**config.mk**
```make
export PLATFORM = ihp-sg13g2
export DESIGN_NAME = divider_n
export DESIGN_NICKNAME = d
export VERILOG_FILES = /design/src/rtl/divider_pkg.sv /design/src/rtl/divider_n_sub.sv /design/src/rtl/divider_n.sv
export SDC_FILE = /design/constraint.sdc
export NUM_CORES = 1
export LEC_CHECK = 0
export CAP_MARGIN = 20
export CORE_MARGIN = 20
export CORE_UTILIZATION = 57
export DETAILED_ROUTE_END_ITERATION = 7
export DONT_BUFFER_PORTS = 1
export GPL_ROUTABILITY_DRIVEN = 0
export PLACE_DENSITY = 0.76
export SLEW_MARGIN = 10
export SYNTH_ARGS = -nofsm -noshare
export SYNTH_HDL_FRONTEND = slang
export SYNTH_HIERARCHICAL = 1
export SYNTH_SLANG_ARGS = --single-unit
export TNS_END_PERCENT = 10
```
**constraint.sdc**
```tcl
create_clock -name clk -period 3 [get_ports clk]
set_input_delay 0 -clock clk [delete_from_list [all_inputs] [get_ports clk]]
set_output_delay 0 -clock clk [all_outputs]
set_load 0.05 [all_outputs]
```
**src/rtl/divider_pkg.sv**
```systemverilog
// Shared types and constants for the divider_n block.
package divider_pkg;

  typedef enum logic [1:0] {
    IDLE   = 2'd0,
    RUN    = 2'd1,
    FINISH = 2'd2
  } state_t;

  // Widest supported operand; quotient patterns are sliced down from this.
  localparam int unsigned MAX_N = 64;

  // Quotient reported for a zero divisor (all ones at any width).
  localparam logic [MAX_N-1:0] DBZ_QUOTIENT = '1;

endpackage

```
**src/rtl/divider_n_sub.sv**
```systemverilog
// sub_n: W-bit trial subtraction a - b with borrow-out (unsigned).
module sub_n #(
  parameter int unsigned W = 33
) (
  input  logic [W-1:0] a,
  input  logic [W-1:0] b,
  output logic [W-1:0] difference,
  output logic         borrow
);

  logic [W:0] full;

  // One extra bit captures the borrow of the unsigned subtraction.
  always_comb begin
    full       = {1'b0, a} - {1'b0, b};
    difference = full[W-1:0];
    borrow     = full[W];
  end

endmodule

```
**src/rtl/divider_n.sv**
```systemverilog
// divider_n: iterative restoring divider, one quotient bit per cycle.
// Optional macro DIVIDER_SIGNED_EN adds an is_signed input for
// two's-complement operation (magnitude division with sign fix-up).
module divider_n #(
  parameter int unsigned N = 32
) (
  input  logic         clk,
  input  logic         rst,
`ifdef DIVIDER_SIGNED_EN
  input  logic         is_signed,
`endif
  input  logic         start,
  input  logic [N-1:0] dividend,
  input  logic [N-1:0] divisor,
  output logic         busy,
  output logic         done,
  output logic [N-1:0] quotient,
  output logic [N-1:0] remainder,
  output logic         div_by_zero
);

  import divider_pkg::*;

  localparam int unsigned CW = $clog2(N + 1);
  localparam int unsigned W  = N + 1;

  state_t         state, state_nxt;
  logic [CW-1:0]  cnt, cnt_nxt;
  logic [N-1:0]   part, part_nxt;
  logic [N-1:0]   quo, quo_nxt;
  logic [N-1:0]   dsr, dsr_nxt;
  logic           busy_nxt, done_nxt, dbz_nxt;
  logic [N-1:0]   quotient_nxt, remainder_nxt;

  logic [N-1:0]   a_mag, b_mag;
  logic [N-1:0]   step_part, step_quo;
  logic [N-1:0]   fin_q, fin_r;

  logic [W-1:0]   trial_a, trial_b, diff;
  logic           borrow;
  logic           unused_diff_msb;

`ifdef DIVIDER_SIGNED_EN
  logic           q_neg, q_neg_nxt;
  logic           r_neg, r_neg_nxt;
  logic           a_neg, b_neg;
`endif

  // Trial subtraction of the divisor from the shifted partial remainder.
  assign trial_a = {part, quo[N-1]};
  assign trial_b = {1'b0, dsr};

  sub_n #(.W(W)) u_sub (
    .a          (trial_a),
    .b          (trial_b),
    .difference (diff),
    .borrow     (borrow)
  );

  // A kept difference is always below the divisor, so its MSB is zero.
  assign unused_diff_msb = diff[N];

  // Restoring step: keep the difference unless the subtraction borrowed.
  always_comb begin
    step_part = borrow ? trial_a[N-1:0] : diff[N-1:0];
    step_quo  = {quo[N-2:0], ~borrow};
  end

`ifdef DIVIDER_SIGNED_EN
  // Operand magnitudes and result sign fix-up for two's-complement mode.
  always_comb begin
    a_neg = is_signed & dividend[N-1];
    b_neg = is_signed & divisor[N-1];
    a_mag = a_neg ? (~dividend + N'(1)) : dividend;
    b_mag = b_neg ? (~divisor + N'(1)) : divisor;
    fin_q = q_neg ? (~step_quo + N'(1)) : step_quo;
    fin_r = r_neg ? (~step_part + N'(1)) : step_part;
  end
`else
  // Unsigned build: operands and results pass straight through.
  always_comb begin
    a_mag = dividend;
    b_mag = divisor;
    fin_q = step_quo;
    fin_r = step_part;
  end
`endif

  // Next-state and next-output logic.
  always_comb begin
    state_nxt     = state;
    cnt_nxt       = cnt;
    part_nxt      = part;
    quo_nxt       = quo;
    dsr_nxt       = dsr;
    quotient_nxt  = quotient;
    remainder_nxt = remainder;
    dbz_nxt       = div_by_zero;
`ifdef DIVIDER_SIGNED_EN
    q_neg_nxt     = q_neg;
    r_neg_nxt     = r_neg;
`endif
    case (state)
      IDLE: begin
        if (start) begin
          if (divisor == '0) begin
            quotient_nxt  = N'(DBZ_QUOTIENT);
            remainder_nxt = dividend;
            dbz_nxt       = 1'b1;
            state_nxt     = FINISH;
          end else begin
            part_nxt  = '0;
            quo_nxt   = a_mag;
            dsr_nxt   = b_mag;
            cnt_nxt   = CW'(N);
`ifdef DIVIDER_SIGNED_EN
            q_neg_nxt = a_neg ^ b_neg;
            r_neg_nxt = a_neg;
`endif
            state_nxt = RUN;
          end
        end
      end
      RUN: begin
        part_nxt = step_part;
        quo_nxt  = step_quo;
        cnt_nxt  = cnt - CW'(1);
        if (cnt == CW'(1)) begin
          quotient_nxt  = fin_q;
          remainder_nxt = fin_r;
          dbz_nxt       = 1'b0;
          state_nxt     = FINISH;
        end
      end
      FINISH: begin
        state_nxt = IDLE;
      end
      default: begin
        state_nxt = IDLE;
      end
    endcase
    busy_nxt = (state_nxt != IDLE);
    done_nxt = (state_nxt == FINISH);
  end

  // State, datapath and registered outputs.
  always_ff @(posedge clk or posedge rst) begin
    if (rst) begin
      state       <= IDLE;
      cnt         <= '0;
      part        <= '0;
      quo         <= '0;
      dsr         <= '0;
      busy        <= 1'b0;
      done        <= 1'b0;
      quotient    <= '0;
      remainder   <= '0;
      div_by_zero <= 1'b0;
`ifdef DIVIDER_SIGNED_EN
      q_neg       <= 1'b0;
      r_neg       <= 1'b0;
`endif
    end else begin
      state       <= state_nxt;
      cnt         <= cnt_nxt;
      part        <= part_nxt;
      quo         <= quo_nxt;
      dsr         <= dsr_nxt;
      busy        <= busy_nxt;
      done        <= done_nxt;
      quotient    <= quotient_nxt;
      remainder   <= remainder_nxt;
      div_by_zero <= dbz_nxt;
`ifdef DIVIDER_SIGNED_EN
      q_neg       <= q_neg_nxt;
      r_neg       <= r_neg_nxt;
`endif
    end
  end

endmodule

```
==> impl_metrics.json, run 1 <==
{
  "clock_latency_ns": 0.38,
  "whs_path_depth": 4,
  "die_area_mm2": 0.0459,
  "final_common_cell": "dfrbpq_1",
  "clock_sinks": 170,
  "first_global_vias": 7726,
  "nFillCells": 1413,
  "cts.reportedPaths.clkPinSlew_ns": 0.03,
  "synth.avg_cell_area_um2": 16.7,
  "hp-start": "divisor[5]",
  "port_buffers": 0,
  "worstPathRequired_ns": 3.26,
  "ant_nets": 0,
  "final_util_pct": 66.6,
  "min_period_ns": 2.66,
  "postCtsSetupRepairBufs": 0,
  "ios": 134,
  "worstPathMaxFanout": 8,
  "reg2reg_depth": 18,
  "grt_pass1_wl_mm": 55.6,
  "critPathLaunchType": "flop",
  "yosys_warnings": 4,
  "floorplan.initialDensity_pct": 58.5,
  "setup_viol": 0,
  "h-tree-depth": 5,
  "clock.fmax_mhz": 376,
  "stdcell_area_mm2": 0.0197,
  "dr.pass1.iters": 5,
  "core_mm2": 0.0296,
  "vias_per_cell": 6.78,
  "antenna_found_initial": 0,
  "hp-class": "in2reg",
  "grt_use_total_pct": 10.5,
  "status": "finished with violations",
  "clock_path_buffers": 3,
  "drv_fanout": 1,
  "finalHoldViolCount": 0,
  "final_nets": 1257,
  "rsz0062_at_grt": "no",
  "r2r_setup_slack_ns": 0.34,
  "dp_cells": 1073,
  "power_density_mw_per_mm2": 540,
  "cts_tree": "built",
  "synth_cells": 1035,
  "period_share_pct": 88.6,
  "gr-total-overflow": 0,
  "vias": 8120,
  "leakage_nw": 755,
  "ir_worst_vdd_v": 0.00513,
  "area_growth_pct": 13.9,
  "cap_violations": 0,
  "hold_ws_ns": 0.0582,
  "final.setup.tns_ns": 0,
  "worstReg2RegEnd": "part[19]",
  "drt_iter0_markers": 399,
  "whs_endpoint": "state[0]",
  "wl_per_cell_um": 30.7,
  "skew_ns": 0.0126,
  "cts_root_buf": "buf_8",
  "place_area_mm2": 0.0171,
  "grt_start_max_net_pins": 17,
  "relSlewSlack_pct": 80.4,
  "arrival_ns": 2.92,
  "layout_common_cells": "dfrbpq_1, nor2_1, buf_1",
  "worst_pin_slew_ns": 0.493,
  "die_w_um": 214,
  "n_tap_cell": 0,
  "rows": 45,
  "fin_cells": 1198,
  "netlist_area_mm2": 0.0173,
  "die_y_um": 214,
  "r2r-start": "part[1]",
  "violations": "max-fanout violations",
  "end_kind": "flop",
  "antenna_cells": 0,
  "wirelength_mm": 36.8,
  "drive_gt1_share_pct": 6.09,
  "drc_errors": 0,
  "dp_hpwl_mm": 27.5,
  "cts_buffers": 49,
  "slew_violations": 0,
  "critPathKind": "reg2reg"
}
where the power goes:
group	switching [mW]	internal [mW]
combinational	1.54	1.30
sequential	1.21	4.22
clock	0.772	1.59
total	3.51	7.11
state kept, by name, summed over array words and instances, names as in the netlist:
signal and flops:
dsr 32, part 32, quo 32, quotient 32, remainder 32, cnt 6
busy 1, div_by_zero 1, done 1, state 1
final cells by class:
cell class                      count  area (um2)  share of cell area [%]
Multi-Input combinational cell    717        7480                    38.0
Tie cell                            2        14.5                  0.0737
Timing Repair Buffer              172        1890                    9.57
Inverter                           78         426                    2.16
Sequential cell                   170        8330                    42.3
Clock inverter                     10        54.4                   0.276
Clock buffer                       49        1500                    7.64
stage by stage:
| stage | setup WS (ns) | total power, mW |
|---|---|---|
| after floorplan | 0.701 | 7.45 |
| after global placement | 0.480 | 8.11 |
| after detailed placement | 0.400 | 8.18 |
| after CTS | 0.357 | 10.6 |
| after global routing | 0.133 | 11.1 |
| final | 0.341 | 10.6 |
worst max-delay path, stage by stage, from the launching register on:
cell      delay, ns
dfrbpq_1       0.21
nand2b_2       0.14
o21ai_1        0.09
a221oi_1       0.14
a22oi_1        0.25
a221oi_1       0.14
nand3b_1       0.19
a22oi_1        0.17
or4_1          0.15
and2_2         0.11
a22oi_1        0.07
nor2_1         0.13
buf_8          0.12
buf_1          0.10
buf_1          0.17
nor2b_1        0.07
a21oi_1        0.12
nor2_1         0.07
a21o_1         0.10
how the worst max path moves through the flow:
stage / end / from / slack (ns) / cells after the start
floorplan: part[1] / part[1] / 0.70 / 18
global placement: part[21] / part[1] / 0.48 / 17
detailed placement: part[19] / part[1] / 0.40 / 18
CTS: part[19] / part[1] / 0.36 / 18
global route: part[19] / dsr[1] / 0.13 / 18
finish: part[19] / part[1] / 0.34 / 18
per-layer routing:
layer   vias to the layer above  global-route usage, %  wire length, um
Metal1                     4026                      -                -
Metal2                     3817                   27.8            19900
Metal3                      271                   15.7            15300
Metal4                        6                      0             1580
Metal5                        -                      0               10
timing repair:
action	CTS	global route
hold endpoints to repair	112	0
gates resized for setup	0	0
hold buffers	66	0
No activity file was read; power rests on OpenSTA's default activity.
==> run 2: changes to the inputs <==
--- a/config.mk
+++ b/config.mk
@@ -6,12 +6,14 @@
 export NUM_CORES = 1
 export LEC_CHECK = 0
 export CAP_MARGIN = 20
+export CELL_PAD_IN_SITES_DETAIL_PLACEMENT = 0
+export CELL_PAD_IN_SITES_GLOBAL_PLACEMENT = 1
 export CORE_MARGIN = 20
-export CORE_UTILIZATION = 57
+export CORE_UTILIZATION = 46
 export DETAILED_ROUTE_END_ITERATION = 7
 export DONT_BUFFER_PORTS = 1
 export GPL_ROUTABILITY_DRIVEN = 0
-export PLACE_DENSITY = 0.76
+export PLACE_DENSITY = 0.77
 export SLEW_MARGIN = 10
 export SYNTH_ARGS = -nofsm -noshare
 export SYNTH_HDL_FRONTEND = slang
==> run 2 against run 1 <==
The run still ends with max-fanout violations unresolved. Critical path depth is 1 higher. Combinational power hardly changed. Setup slack worse by 0.072 ns. Non-clock buffer count is 6 higher. First-iteration DRC count is 0.25% lower. Cell count is 0.50% higher. Cell area is 0.16% higher. Clock-buffer cell count stayed put. Sequential share of layout area is 0.066 points lower. Clock skew is 0.0054 ns lower. Sequential power hardly changed.
==> impl_metrics.json, run 2 (synthesized netlist as in run 1, its figures left out) <==
{
  "port_buffers": 0,
  "die_w_um": 234,
  "relSlewSlack_pct": 78.0,
  "gr-total-overflow": 0,
  "rows": 50,
  "critical_path.max_stage_delay_ns": 0.25,
  "final_nets": 1263,
  "rsz0062_at_grt": "no",
  "nFillCells": 1997,
  "layout_common_cells": "dfrbpq_1, nor2_1, buf_1",
  "cts_buffers": 49,
  "grt_use_total_pct": 8.87,
  "path_delay_family": "compound AO/OA/AOI/OAI gates",
  "multi_input_area_mm2": 0.00748,
  "cp_num_buf_inv": 5,
  "dp_slack_ns": 0.204,
  "power_density_mw_per_mm2": 539,
  "stdcell_area_mm2": 0.0197,
  "drive_gt1_share_pct": 6.15,
  "drc_errors": 0,
  "cts.reportedPaths.clkPinSlew_ns": 0.03,
  "worst_pin_slew_ns": 0.551,
  "slowest_stage": "a221oi_1",
  "h-tree-depth": 5,
  "arrival_ns": 2.99,
  "violations": "max-fanout violations",
  "whs_path_depth": 5,
  "wirelength_mm": 36.5,
  "crit_chain": "nand2b_2 > o21ai_1 > a221oi_1 > a22oi_1 > buf_2 > a221oi_1 > nand3b_1 > a22oi_1 > or4_1 > and2_2 > a22oi_1 > nor2_1 > buf_8 > buf_2 > buf_1 > buf_1 > a21oi_1 > nor2_1 > a21o_1",
  "final.setup.tns_ns": 0,
  "status": "finished with violations",
  "finalHoldViolCount": 0,
  "drt_iter0_markers": 398,
  "grt_start_max_net_pins": 17,
  "end_kind": "flop",
  "critPathLaunchType": "flop",
  "cts_resized": 0,
  "leakage_nw": 1180,
  "ios": 134,
  "min_period_ns": 2.73,
  "area_growth_pct": 14.1,
  "die_area_mm2": 0.0547,
  "n_tap_cell": 0,
  "antenna_found_initial": 0,
  "final_common_cell": "dfrbpq_1",
  "cts_root_buf": "buf_8",
  "dr.pass1.iters": 5,
  "cp.depth": 19,
  "hp-class": "in2reg",
  "clock_path_buffers": 3,
  "cpMostUsedCell": "a22oi_1",
  "worst_slack_ns": 0.269,
  "grt_pass1_wl_mm": 56.2,
  "place_area_mm2": 0.0171,
  "dp_hpwl_mm": 28.3,
  "cap_violations": 0,
  "worstPathRequired_ns": 3.26,
  "reg2reg_depth": 19,
  "clock_latency_ns": 0.37,
  "period_share_pct": 91.0,
  "die_y_um": 234,
  "core_mm2": 0.0366,
  "ir_worst_vdd_v": 0.00784,
  "slew_violations": 0,
  "setup_viol": 0,
  "floorplan.initialDensity_pct": 47.3,
  "clock.fmax_mhz": 366,
  "wl_per_cell_um": 30.3,
  "worstPathMaxFanout": 8,
  "critPathKind": "reg2reg",
  "vias_per_cell": 6.45,
  "antenna_cells": 0,
  "skew_ns": 0.00722,
  "cts_tree": "built",
  "first_global_vias": 8105,
  "drv_fanout": 1,
  "vias": 7769,
  "ff_latch_area_mm2": 0.00833,
  "clock_sinks": 170,
  "ant_nets": 0
}
[run 2: power breakdown]
part / total [mW] / switching [mW] / internal, mW
combinational: 2.87 / 1.54 / 1.33
sequential: 5.42 / 1.20 / 4.22
clock: 2.35 / 0.753 / 1.59
[run 2: final timing paths]
check	to	slack, ns	start
min in group asynchronous	quotient[10]	0.22	rst
worst max-delay path	part[5]	0.27	part[1]
worst min-delay path	done	0.09	divisor[22]
max in group asynchronous	dsr[24]	1.87	rst
worst min register to register	part[26]	0.31	part[26]
worst max register to register	part[5]	0.27	part[1]
[run 2: routing by layer]
layer / vias to the layer above / GRT usage (%) / part of all wire [%] / routed length, um
Metal3: 132 / 13.8 / 43 / 15700
Metal4: 0 / 0.160 / 2.1 / 750
Metal2: 3586 / 22.5 / 55 / 20000
Metal5: - / 0 / 0 / 0
Metal1: 4051 / - / - / -
[run 2: worst register-to-register path: cells and delay by family, from the launching register on]
family / cells / stage delay [ns]
AOI/OAI and AO/OA: 8 / 1.04
DFF: 1 / 0.23
buffers and inverters: 5 / 0.55
and+or+nand+nor: 6 / 0.80
[run 2: area by class of cell]
type,count,area share [%]
Timing Repair Buffer,178,9.71
Multi-Input combinational cell,717,37.9
Clock buffer,49,7.62
Sequential cell,170,42.2
Inverter,78,2.16
Tie cell,2,0.0736
Clock inverter,10,0.276
[run 2: repair_timing]
item	CTS	global route
setup buffers	0	4
hold endpoints to repair	108	0
hold buffers	66	0
setup endpoints to repair	0	8
[run 2: metrics by stage]
step / cells / utilization [%] / hold WS [ns] / power (mW)
finish: 1204 / 54.0 / 0.0856 / 10.6
global route: 1204 / 54.0 / 0.0908 / 11.2
CTS: 1200 / 53.9 / 0.0815 / 10.6
detailed placement: 1075 / 46.7 / 0.110 / 8.23
global placement: 1074 / 46.6 / 0.108 / 8.20
floorplan: 1036 / - / 0.104 / 7.45
==> run 3: changes to the inputs <==
==> constraint.sdc (replaced) <==
create_clock -name clk -period 3 [get_ports clk]
set_input_delay 0 -clock clk [delete_from_list [all_inputs] [get_ports clk]]
set_output_delay 0 -clock clk [all_outputs]
set_load 0.01 [all_outputs]
==> run 3 against run 2 <==
The flow still finishes with violations (max-fanout violations). Cell area is 0.17% lower. Non-clock buffer count is 8 lower. Clock skew is 0.012 ns higher. Combinational power hardly changed. Global-route usage is 0.077 points higher. Die area stayed put. Sequential share of layout area is 0.074 points higher. Critical path type unchanged. Critical endpoint is now part[17]. Largest power group unchanged. Highest routed layer is now Metal5.
==> impl_metrics.json, run 3 (synthesized netlist as in run 1, its figures left out) <==
{
  "dp_hpwl_mm": 28.6,
  "p_int_mw": 7.15,
  "grt_pass1_wl_mm": 56.3,
  "grt_start_max_net_pins": 17,
  "clock_latency_ns": 0.38,
  "die_area_mm2": 0.0547,
  "ir_worst_vdd_v": 0.00728,
  "layout_common_cells": "dfrbpq_1, nor2_1, buf_1",
  "grt_use_total_pct": 8.95,
  "period_share_pct": 87.7,
  "floorplan.initialDensity_pct": 47.3,
  "die_w_um": 234,
  "antenna_found_initial": 0,
  "first_global_vias": 7927,
  "hp-class": "in2reg",
  "setup_viol": 0,
  "drc_errors": 0,
  "wirelength_mm": 37.2,
  "cts_root_buf": "buf_8",
  "relSlewSlack_pct": 84.3,
  "cts_buffers": 49,
  "critPathLaunchType": "flop",
  "ios": 134,
  "rsz0062_at_grt": "no",
  "p_sw_mw": 2.92,
  "gr-total-overflow": 0,
  "end_kind": "flop",
  "min_period_ns": 2.63,
  "power_density_mw_per_mm2": 511,
  "stdcell_area_mm2": 0.0197,
  "dr.pass1.iters": 4,
  "postCtsSetupRepairBufs": 0,
  "drv_fanout": 1,
  "clock_sinks": 170,
  "violations": "max-fanout violations",
  "final.setup.tns_ns": 0,
  "drive_gt1_share_pct": 6.27,
  "worst_pin_slew_ns": 0.394,
  "reg2reg_depth": 18,
  "grt-busiest-layer": "Metal2",
  "antenna_cells": 0,
  "area_growth_pct": 13.9,
  "rows": 50,
  "worstPathMaxFanout": 8,
  "clockPowerShare_pct": 23.2,
  "vias": 7818,
  "place_area_mm2": 0.0171,
  "nFillCells": 2007,
  "leakage_nw": 1180,
  "clock_path_buffers": 3,
  "seqPwrFrac_pct": 48.0,
  "grt_use_metal2_pct": 22.4,
  "whs_path_depth": 4,
  "arrival_ns": 2.88,
  "status": "finished with violations",
  "slew_violations": 0,
  "n_tap_cell": 0,
  "worstPathRequired_ns": 3.25,
  "clock.fmax_mhz": 380,
  "finalHoldViolCount": 0,
  "grt_util_metal3_pct": 14.1,
  "p_sw_share_pct": 29.0,
  "port_buffers": 0,
  "final_common_cell": "dfrbpq_1",
  "ant_nets": 0,
  "cts_tree": "built",
  "cap_violations": 0,
  "die_y_um": 234,
  "critPathKind": "reg2reg",
  "wl_per_cell_um": 31.1,
  "vias_per_cell": 6.54,
  "core_mm2": 0.0366,
  "cts.reportedPaths.clkPinSlew_ns": 0.03,
  "drt_iter0_markers": 410,
  "final_util_pct": 53.9,
  "use_metal4_pct": 0.240,
  "final_nets": 1255,
  "skew_ns": 0.0188,
  "h-tree-depth": 5,
  "combPwrFrac_pct": 28.7
}
==> run 3: cell type report <==
cell class / count / area (um2) / share of cell area (%)
Clock buffer: 49 / 1500 / 7.64
Clock inverter: 10 / 54.4 / 0.276
Inverter: 78 / 426 / 2.17
Multi-Input combinational cell: 717 / 7490 / 38.0
Sequential cell: 170 / 8330 / 42.3
Tie cell: 2 / 14.5 / 0.0737
Timing Repair Buffer: 170 / 1880 / 9.54
==> run 3: worst paths after layout <==
check                       startpoint       endpoint  slack (ns)
max                            part[1]       part[17]        0.37
min                        divisor[22]        dsr[17]        0.08
max reg2reg                    part[1]       part[17]        0.37
min reg2reg                    quo[27]   quotient[28]        0.32
max in group asynchronous          rst  remainder[29]        1.82
min in group asynchronous          rst    quotient[7]        0.21
==> run 3: through the flow <==
step	power, mW	setup slack (ns)	instances	hold WS, ns
floorplan	6.86	0.701	1036	0.104
global placement	7.64	0.433	1069	0.108
detailed placement	7.68	0.269	1071	0.112
CTS	10.1	0.247	1196	0.0585
global route	10.6	0.0680	1196	0.0476
finish	10.1	0.368	1196	0.0810
==> run 3: layer usage <==
layer   wire (um)  vias to the layer above
Metal3      16000                      120
Metal2      20300                     3661
Metal5         71                        -
Metal1          -                     4032
Metal4        755                        5
==> run 3: worst max-delay path, cell delays in order, from the launching register on <==
cell      delay (ns)
dfrbpq_1        0.23
nand2b_2        0.13
o21ai_1         0.06
a221oi_1        0.24
a22oi_1         0.17
a221oi_1        0.18
nand3b_1        0.14
a22oi_1         0.11
or4_1           0.24
and2_2          0.10
a22oi_1         0.10
nor2_2          0.12
buf_8           0.11
buf_8           0.07
buf_1           0.11
buf_1           0.08
a21oi_1         0.14
nor2_1          0.06
a21o_1          0.11
==> run 3: power by group through the flow <==
stage / logic (mW) / registers (mW) / clock network [mW]
2_1_floorplan: 2.25 / 4.62 / 0
3_3_place_gp: 2.77 / 4.87 / 0
3_5_place_dp: 2.79 / 4.88 / 0
4_1_cts: 2.88 / 4.86 / 2.36
5_1_grt: 3.22 / 4.94 / 2.48
6_report: 2.89 / 4.84 / 2.34
==> run 3: what timing repair did <==
item	4_1_cts	5_1_grt
resized for setup	0	1
endpoints found under the hold margin	99	0
hold buffers	66	0
setup endpoints to repair	0	7
